===== config.mk =====
export PLATFORM = asap7
export DESIGN_NAME = md_issue_ctrl
export DESIGN_NICKNAME = d
export VERILOG_FILES = /design/src/rtl/md_issue_ctrl.sv
export SDC_FILE = /design/constraint.sdc
export NUM_CORES = 1
export LEC_CHECK = 0
export BUFFER_PORTS_ARGS = -buffer_cell BUFx2_ASAP7_75t_R
export CAP_MARGIN = 20
export CORE_MARGIN = 0.75
export CORE_UTILIZATION = 51
export CORNER = WC
export CTS_CLUSTER_SIZE = 14
export DETAILED_ROUTE_END_ITERATION = 10
export PLACE_DENSITY = 0.79
export SLEW_MARGIN = 15
export SYNTH_ARGS = -nofsm -noshare
export SYNTH_HDL_FRONTEND = slang
export SYNTH_SLANG_ARGS = --single-unit

===== constraint.sdc =====
# times in ps, capacitances in fF
create_clock -name clk -period 390 [get_ports clk]
set_clock_uncertainty 15 [all_clocks]
set_input_delay 19.5 -clock clk [delete_from_list [all_inputs] [get_ports clk]]
set_output_delay 19.5 -clock clk [all_outputs]
set_load 2 [all_outputs]

===== src/rtl/md_issue_ctrl.sv =====
// md_issue_ctrl: FIFO-buffered issue control for the multiply/divide unit.
// Optional feature macro: MD_PERF_CNT_EN (launch and read-stall counters).
module md_issue_ctrl #(
  parameter int QDEPTH = 2
) (
  input  logic        clk,
  input  logic        reset,
  input  logic        flush,
  input  logic        req_valid,
  output logic        req_ready,
  input  logic [2:0]  req_opt,
  input  logic [31:0] req_a,
  input  logic [31:0] req_b,
  input  logic        rd_valid,
  input  logic        rd_sel,
  output logic        rd_ready,
  output logic [31:0] rd_data,
  output logic        md_start,
  output logic [2:0]  md_opt,
  output logic [31:0] md_v1,
  output logic [31:0] md_v2,
  input  logic        md_busy,
  input  logic [31:0] md_hi,
  input  logic [31:0] md_lo
`ifdef MD_PERF_CNT_EN
  ,
  output logic [31:0] perf_ops,
  output logic [31:0] perf_stall
`endif
);

  localparam int AW = (QDEPTH > 1) ? $clog2(QDEPTH) : 1;
  localparam int PW = $clog2(QDEPTH) + 1;

  typedef struct packed {
    logic [2:0]  opt;
    logic [31:0] a;
    logic [31:0] b;
  } md_op_t;

  typedef enum logic [1:0] {
    S_IDLE,
    S_LAUNCH,
    S_WAIT
  } state_t;

  state_t state_q, state_d;

  md_op_t fifo_q [QDEPTH];
  md_op_t head;
  md_op_t op_q, op_d;

  logic [PW-1:0] wr_ptr_q, wr_ptr_d;
  logic [PW-1:0] rd_ptr_q, rd_ptr_d;
  logic [PW-1:0] occ;
  logic [AW-1:0] wr_idx, rd_idx;

  logic full, empty;
  logic push, pop, pop_ok;
  logic quiet;

  generate
    if (QDEPTH == 1) begin : g_one
      assign wr_idx = '0;
      assign rd_idx = '0;
    end else begin : g_idx
      assign wr_idx = wr_ptr_q[AW-1:0];
      assign rd_idx = rd_ptr_q[AW-1:0];
    end
  endgenerate

  // Occupancy via the extra pointer bit; ranges 0..QDEPTH.
  assign occ   = wr_ptr_q - rd_ptr_q;
  assign full  = (occ == PW'(QDEPTH));
  assign empty = (occ == '0);

  assign req_ready = !full && !flush;

  // Opcodes 11x are accepted but never reach the MD unit.
  assign push   = req_valid && req_ready && (req_opt[2:1] != 2'b11);
  assign pop_ok = !empty && !flush;
  assign head   = fifo_q[rd_idx];

  always_ff @(posedge clk) begin
    if (push) begin
      fifo_q[wr_idx] <= '{opt: req_opt, a: req_a, b: req_b};
    end
  end

  always_comb begin
    state_d  = state_q;
    pop      = 1'b0;
    op_d     = op_q;
    wr_ptr_d = wr_ptr_q;
    rd_ptr_d = rd_ptr_q;
    unique case (state_q)
      S_IDLE: begin
        if (pop_ok) begin
          pop     = 1'b1;
          state_d = S_LAUNCH;
        end
      end
      S_LAUNCH: state_d = S_WAIT;
      S_WAIT: begin
        if (!md_busy) begin
          if (pop_ok) begin
            pop     = 1'b1;
            state_d = S_LAUNCH;
          end else begin
            state_d = S_IDLE;
          end
        end
      end
      default: state_d = S_IDLE;
    endcase
    if (pop) begin
      op_d     = head;
      rd_ptr_d = rd_ptr_q + PW'(1);
    end
    if (flush) begin
      rd_ptr_d = wr_ptr_q;
    end
    if (push) begin
      wr_ptr_d = wr_ptr_q + PW'(1);
    end
  end

  always_ff @(posedge clk) begin
    if (reset) begin
      state_q  <= S_IDLE;
      wr_ptr_q <= '0;
      rd_ptr_q <= '0;
      op_q     <= '0;
    end else begin
      state_q  <= state_d;
      wr_ptr_q <= wr_ptr_d;
      rd_ptr_q <= rd_ptr_d;
      op_q     <= op_d;
    end
  end

  assign md_start = (state_q == S_LAUNCH);
  assign md_opt   = op_q.opt;
  assign md_v1    = op_q.a;
  assign md_v2    = op_q.b;

  // HI/LO are stable only with nothing queued and nothing in flight.
  assign quiet = empty &&
                 ((state_q == S_IDLE) ||
                  ((state_q == S_WAIT) && !md_busy));

  assign rd_ready = rd_valid && quiet;
  assign rd_data  = !rd_ready ? 32'd0 :
                    rd_sel    ? md_lo : md_hi;

`ifdef MD_PERF_CNT_EN
  logic [31:0] perf_ops_q;
  logic [31:0] perf_stall_q;

  always_ff @(posedge clk) begin
    if (reset) begin
      perf_ops_q   <= '0;
      perf_stall_q <= '0;
    end else begin
      if (state_q == S_LAUNCH) begin
        perf_ops_q <= perf_ops_q + 32'd1;
      end
      if (rd_valid && !rd_ready) begin
        perf_stall_q <= perf_stall_q + 32'd1;
      end
    end
  end

  assign perf_ops   = perf_ops_q;
  assign perf_stall = perf_stall_q;
`endif

endmodule

==> summary.txt, run 1 <==
Run status
  – Run status: finished with violations
  – Failing checks: negative setup slack

Floorplanning
  – Die area: 344 um2
  – Core ar.: 285 um2
  – I/O Pins: 240
  – Initial Utilization: 52.0%
  – Die extent in x: 18.5 um
  – Die H: 18.5 um
  – FP Rows: 62

Hold path
  – Worst Hold Path Cells: 6
  – Hold crit path type: input port to flop
  – Worst Hold Launch: req_a[15]
  – Worst Hold Path EP: fifo_q[0][47]

Critical path
  – Top cell by count, worst path: BUFx6f
  – RR Endpoint: md_v1[12]
  – WP buf/inv: 3
  – CP endpoint kind: output pin
  – Worst Reg-to-Reg Cells: 11
  – Crit Path Max Fanout: 8
  – Crit path DAT: 521 ps
  – Max incr delay on CP: 117 ps
  – CP Cell Sequence: XNOR2x1 -> BUFx6f -> AND2x4 -> AND3x4 -> BUFx6f -> AND2x2 -> BUFx6f
  – Worst reg2reg startpoint: rd_ptr_q[0]
  – Setup slack, reg-to-reg: -154 ps
  – CP top delay family: flip-flops
  – Type of origin of the critical path: flop
  – Setup CP Type: flop to output pin
  – Slowest CP cell: DFFHQNx3
  – Required @ worst endpoint: 356 ps

Cells and area
  – Layout cell share with drive strength beyond 1: 46.7%
  – Area growth syn-to-layout: 42.6%
  – Non-Filler Instances: 1975
  – Layout Nets: 1970
  – Diode count: 0

GRT
  – Vias in the first global route: 12974
  – GRT Util Overall: 14.8%
  – First-pass GRT wire length: 6620 um
  – Largest net degree at the start of global routing: 52
  – Grt total ovfl: 0

Yosys
  – Synth area leaders: DFFHQNx1 (41%), AO21x1 (13%), AND4x1 (9.2%)
  – Synth area leader: DFFHQNx1
  – Netlist cell types: 29
  – Flops & latches, synth: 207
  – Mapped Nets: 1409
  – Yosys Warn Count: 1
  – Synth Area per Inst: 0.117 um2
  – Mapped Cells: 1271
  – Register area share after synthesis: 40.7%
  – Mapped Area: 148 um2
  – Area share of the largest cell type after synthesis: 40.7%

STA
  – Part of the cycle the worst path needs: 142%
  – Final min period: 555 ps
  – Final setup viols: 240
  – Final Hold Viols: 0
  – Worst-Margin Slew: 203 ps
  – Final Max Slew Viols: 0
  – Setup TNS: -27541 ps
  – Hold_ws: 3.28 ps
  – Worst setup margin: -165 ps
  – Fmax: 1.80 GHz
  – RSZ-0062 raised after global routing: true
  – Rel. slew slack: 36.5%

Detailed routing
  – Vias per cell: 7.24
  – 1st-iter DRT viols: 391
  – Post-DRT Antenna Nets: 0
  – TritonRoute pass-1 iters: 4
  – Vias: 14308
  – DRT Wirelength: 4560 um
  – Wirelength per Cell: 2.31 um
  – # DRC: 0

CTS
  – Clock Sinks: 207
  – Clock latency on the worst-skew pair: 145 ps
  – Maximum buffer depth of the clock tree: 3
  – Number of buffers created by CTS: 25
  – Root Buffer: BUFx4
  – CTS tree: built
  – Worst-path clk slew: 27 ps
  – H-tree levels: 1

Pwr
  – Power density over the cells: 8820 nW/um2
  – IR drop worst, VDD: 4770 uV
  – Leakage: 3020 nW

Placement
  – HPWL Detailed: 2290 um
  – Gp weighted congestion: 0.587
  – Placed cell count: 1573
  – Port bufs: 239

Flow run
  – Number of max-cap violations: 0
-- cells by family after synthesis --
logic type / count (synthesis) / share of synthesized area (%)
AOI/OAI and AO/OA: 313 / 19.6
xor gates and xnor gates: 3 / 0.354
buffers and inverters: 330 / 12.5
DFF: 207 / 40.7
and+or+nand+nor: 418 / 26.8
-- stage by stage --
| step | total power (W) | setup WS [ps] | cell area (um2) | utilization [%] |
|---|---|---|---|---|
| 2_1_floorplan | 0.00122 | -14.5 | 149 | - |
| 3_3_place_gp | 0.00130 | -17.9 | 166 | 58.4 |
| 3_5_place_dp | 0.00131 | -23.3 | 166 | 58.4 |
| 4_1_cts | 0.00181 | -153 | 208 | 73.1 |
| 5_1_grt | 0.00190 | -177 | 211 | 74.2 |
| 6_report | 0.00186 | -165 | 211 | 74.2 |
-- final cells by class --
class | count | area (um2)
Multi-Input combinational cell | 736 | 70.9
Inverter | 213 | 9.37
Sequential cell | 207 | 60.4
Tap cell | 124 | 3.62
Clock inverter | 2 | 0.190
Timing Repair Buffer | 649 | 60.8
Fill cell | 1107 | 73.5
Clock buffer | 44 | 5.98
-- repair_timing --
| item | CTS | global route |
|---|---|---|
| hold endpoints to repair | 173 | 5 |
| setup buffers | 30 | 15 |
| cloned | 39 | 2 |
| pin swaps | 75 | 24 |
| hold buffers | 271 | 5 |
| resized for setup | 266 | 40 |
| endpoints found under the setup margin | 237 | 240 |
-- metal layers --
metal	GRT usage (%)	wire length, um	up-vias
M5	2.86	178	4
M6	0	0	2
M7	0	3	-
M2	32.9	1450	7348
M1	-	-	5360
M4	3.69	679	223
M3	32.0	2240	1371
-- layout by cell type (no fill, tap or decap), types with 22 or more instances in the layout --
cell type	count
AND2x2	47
AND4x1	134
AO21x1	217
BUFx12f	30
BUFx2	508
BUFx6f	100
BUFx8	22
DFFHQNx1	205
INVx1	211
NOR2x1	134
OA21x2	70
OR4x1	67
-- state kept, by name (all words and copies together), names as in the netlist --
| name | count |
|---|---|
| md_v1 | 32 |
| wr_ptr_q | 2 |
| state_q | 2 |
| rd_ptr_q | 2 |
| md_opt | 3 |
| fifo_q | 134 |
| md_v2 | 32 |
-- where the power goes --
part / switching, W / internal [W] / total, W
Combinational: 0.000288 / 0.000361 / 0.000652
Sequential: 0.0000797 / 0.000731 / 0.000811
Clock: 0.000183 / 0.000217 / 0.000400
Total: 0.000551 / 0.00131 / 0.00186
-- how the worst max path moves through the flow --
stage,endpoint,slack (ps),from,depth (start not counted)
floorplan,fifo_q[1][37],-14,rd_ptr_q[1],7
global placement,fifo_q[0][61],-18,wr_ptr_q[0],6
detailed placement,fifo_q[0][3],-23,rd_ptr_q[0],6
CTS,rd_data[12],-153,rd_ptr_q[0],7
global route,rd_data[21],-177,rd_ptr_q[0],7
finish,rd_data[21],-165,rd_ptr_q[0],7
-- worst register-to-register path: stages (launching register included) --
cell and delay, ps:
DFFHQNx3 117, XNOR2x1 46, BUFx6f 31, AND2x4 29, BUFx2 31, BUFx6f 26
BUFx6f 24, BUFx6f 25, OR3x2 78, BUFx3 44, BUFx6f 30, AO21x1 36
-- synth_stat cells (all sizes together) --
| library cell | instances |
|---|---|
| BUF | 117 |
| OA21 | 70 |
| OR4 | 67 |
| AND5 | 2 |
| AND2 | 67 |
| AO21 | 237 |
| AOI21 | 2 |
| AO32 | 1 |
| DFFHQN | 207 |
| AO211 | 1 |
| OR3 | 3 |
| NAND2 | 3 |
| OR5 | 2 |
| NOR2 | 134 |
| OA211 | 1 |
| INV | 213 |
| OAI21 | 1 |
| AND4 | 134 |
| XOR2 | 1 |
| XNOR2 | 2 |
| AND3 | 5 |
| OR2 | 1 |
Note: power is estimated with default switching activity, not from simulation.
==> run 2: changes to the inputs <==
--- a/config.mk
+++ b/config.mk
@@ -8,11 +8,10 @@
 export BUFFER_PORTS_ARGS = -buffer_cell BUFx2_ASAP7_75t_R
 export CAP_MARGIN = 20
 export CORE_MARGIN = 0.75
-export CORE_UTILIZATION = 51
+export CORE_UTILIZATION = 25
 export CORNER = WC
 export CTS_CLUSTER_SIZE = 14
 export DETAILED_ROUTE_END_ITERATION = 10
-export PLACE_DENSITY = 0.79
 export SLEW_MARGIN = 15
 export SYNTH_ARGS = -nofsm -noshare
 export SYNTH_HDL_FRONTEND = slang
==> summary.txt, run 2 (synthesis gave the netlist of run 1 again) <==
Pwr
  – Tot Pwr: 0.00185 W (was 0.00186 W)
  – IR drop worst, VDD: 3090 uV (was 4770 uV)
  – Leakage: 2860 nW (was 3020 nW)
  – Power density over the cells: 9090 nW/um2 (was 8820 nW/um2)

Cells and area
  – Area growth syn-to-layout: 37.1% (was 42.6%)
  – Finished Cell Area: 203 um2 (was 211 um2)
  – Max FFs per register: 134 (unchanged)
  – Most frequent cells in the layout: BUFx2 (434), AO21x1 (217), INVx1 (211), DFFHQNx1 (205) (was BUFx2 (508), AO21x1 (217), INVx1 (211), DFFHQNx1 (205))
  – Most common cell after layout, fill and taps aside: BUFx2 (unchanged)
  – FILL cells: 2653 (was 1107)
  – Non-Filler Instances: 1912 (was 1975)
  – Layout cell share with drive strength beyond 1: 43.2% (was 46.7%)
  – Largest Register: fifo_q (unchanged)
  – Layout Nets: 1866 (was 1970)
  – Diode count: 0 (unchanged)

GRT
  – GRT Util Overall: 7.43% (was 14.8%)
  – First-pass GRT wire length: 6430 um (was 6620 um)
  – Grt total ovfl: 0 (unchanged)
  – Vias in the first global route: 11998 (was 12974)
  – Largest net degree at the start of global routing: 50 (was 52)

Critical path
  – Type of origin of the critical path: flop (unchanged)
  – Worst Reg-to-Reg Cells: 10 (was 11)
  – CP endpoint kind: flop (was output pin)
  – Setup CP Type: flop to flop (was flop to output pin)
  – Crit Path Max Fanout: 6 (was 8)
  – Required @ worst endpoint: 487 ps (was 356 ps)
  – Crit path DAT: 604 ps (was 521 ps)

STA
  – Final Max Slew Viols: 0 (unchanged)
  – Fmax: 1.97 GHz (was 1.80 GHz)
  – Final min period: 507 ps (was 555 ps)
  – Rel. slew slack: 53.7% (was 36.5%)
  – Worst-Margin Slew: 148 ps (was 203 ps)
  – Final Hold Viols: 0 (unchanged)
  – RSZ-0062 raised after global routing: true (unchanged)
  – Setup TNS: -18855 ps (was -27541 ps)
  – Worst setup margin: -117 ps (was -165 ps)
  – Part of the cycle the worst path needs: 130% (was 142%)
  – Final setup viols: 238 (was 240)
  – Hold_ws: 5.44 ps (was 3.28 ps)

Floorplanning
  – Initial Utilization: 25.4% (was 52.0%)
  – Die area: 668 um2 (was 344 um2)
  – FP Rows: 89 (was 62)
  – I/O Pins: 240 (unchanged)
  – Die extent in x: 25.8 um (was 18.5 um)
  – Core ar.: 584 um2 (was 285 um2)
  – Die H: 25.8 um (was 18.5 um)

Detailed routing
  – Post-DRT Antenna Nets: 0 (unchanged)
  – Vias per cell: 6.66 (was 7.24)
  – DRT Wirelength: 4290 um (was 4560 um)
  – Wirelength per Cell: 2.24 um (was 2.31 um)
  – # DRC: 0 (unchanged)
  – 1st-iter DRT viols: 206 (was 391)
  – Vias: 12725 (was 14308)
  – TritonRoute pass-1 iters: 4 (unchanged)

CTS
  – H-tree levels: 1 (unchanged)
  – CTS tree: built (unchanged)
  – Root Buffer: BUFx8 (was BUFx4)
  – Maximum buffer depth of the clock tree: 3 (unchanged)
  – Worst-path clk slew: 19 ps (was 27 ps)
  – Clock latency on the worst-skew pair: 123 ps (was 145 ps)
  – Number of buffers created by CTS: 18 (was 25)
  – Clock Sinks: 207 (unchanged)

Run status
  – Failing checks: negative setup slack (unchanged)
  – Run status: finished with violations (unchanged)

Placement
  – Cell Area, Placed: 168 um2 (was 166 um2)
  – Placed cell count: 1629 (was 1573)
  – Port bufs: 239 (unchanged)
  – Gp weighted congestion: 0.536 (was 0.587)
  – HPWL Detailed: 2690 um (was 2290 um)

Hold path
  – Worst Hold Path Cells: 6 (unchanged)
  – Hold crit path type: input port to flop (unchanged)

Flow run
  – Number of max-cap violations: 0 (unchanged)
## run 2: changes by cell type in the layout (fill, tap and decap cells not counted), sizes merged
cell,before,now
BUF,693,580
INV,215,213
AND3,6,5
OR3,4,3
## run 2: per-stage QoR
stage | worst slack (ps) | util (%)
after floorplan | -14.5 | -
after global placement | -21.6 | 28.8
after detailed placement | -25.4 | 28.8
after CTS | -111 | 34.2
after global routing | -126 | 34.8
final | -117 | 34.8
## run 2: final timing paths
check                startpoint             to  slack, ps
setup / recovery    rd_ptr_q[0]  fifo_q[0][31]       -117
hold / removal        req_valid    wr_ptr_q[0]          5
setup reg to reg    rd_ptr_q[0]  fifo_q[0][31]       -117
hold reg to reg   fifo_q[0][21]  fifo_q[0][21]         82
## run 2: metal layers
| metal | GRT usage, % | up-vias | wire [um] |
|---|---|---|---|
| M7 | 0 | - | 0 |
| M6 | 0 | 0 | 0 |
| M5 | 1.51 | 0 | 109 |
| M4 | 1.39 | 123 | 378 |
| M3 | 16.0 | 713 | 2120 |
| M2 | 16.8 | 6755 | 1680 |
| M1 | - | 5134 | - |
## run 2: cell type report
cell class | count | area, um2 | area share [%]
Timing Repair Buffer | 554 | 51.4 | 25.3
Multi-Input combinational cell | 734 | 70.5 | 34.7
Inverter | 213 | 9.39 | 4.62
Sequential cell | 207 | 60.4 | 29.7
Tap cell | 178 | 5.19 | 2.55
Clock buffer | 26 | 6.30 | 3.10
## run 2: what timing repair did
action                                  4_1_cts  5_1_grt
resized for setup                           167       48
hold buffers                                207        1
setup buffers                                19       11
endpoints found under the setup margin      229      239
pin swaps                                    19       18
gates cloned                                 17        6
hold endpoints to repair                    151        1
## run 2: worst max-delay path: stages, from the launching register on
cell      delay (ps)
DFFHQNx3         110
XNOR2x1           42
BUFx2             32
BUFx3             30
AO21x2            44
BUFx6f            30
OR3x2             60
BUFx6f            40
BUFx3             33
BUFx6f            28
AO21x1            30
## run 2: where the power goes
part / internal (W) / switching [W]
sequential: 0.000734 / 0.0000728
combinational: 0.000328 / 0.000266
clock: 0.000259 / 0.000183
total: 0.00132 / 0.000522
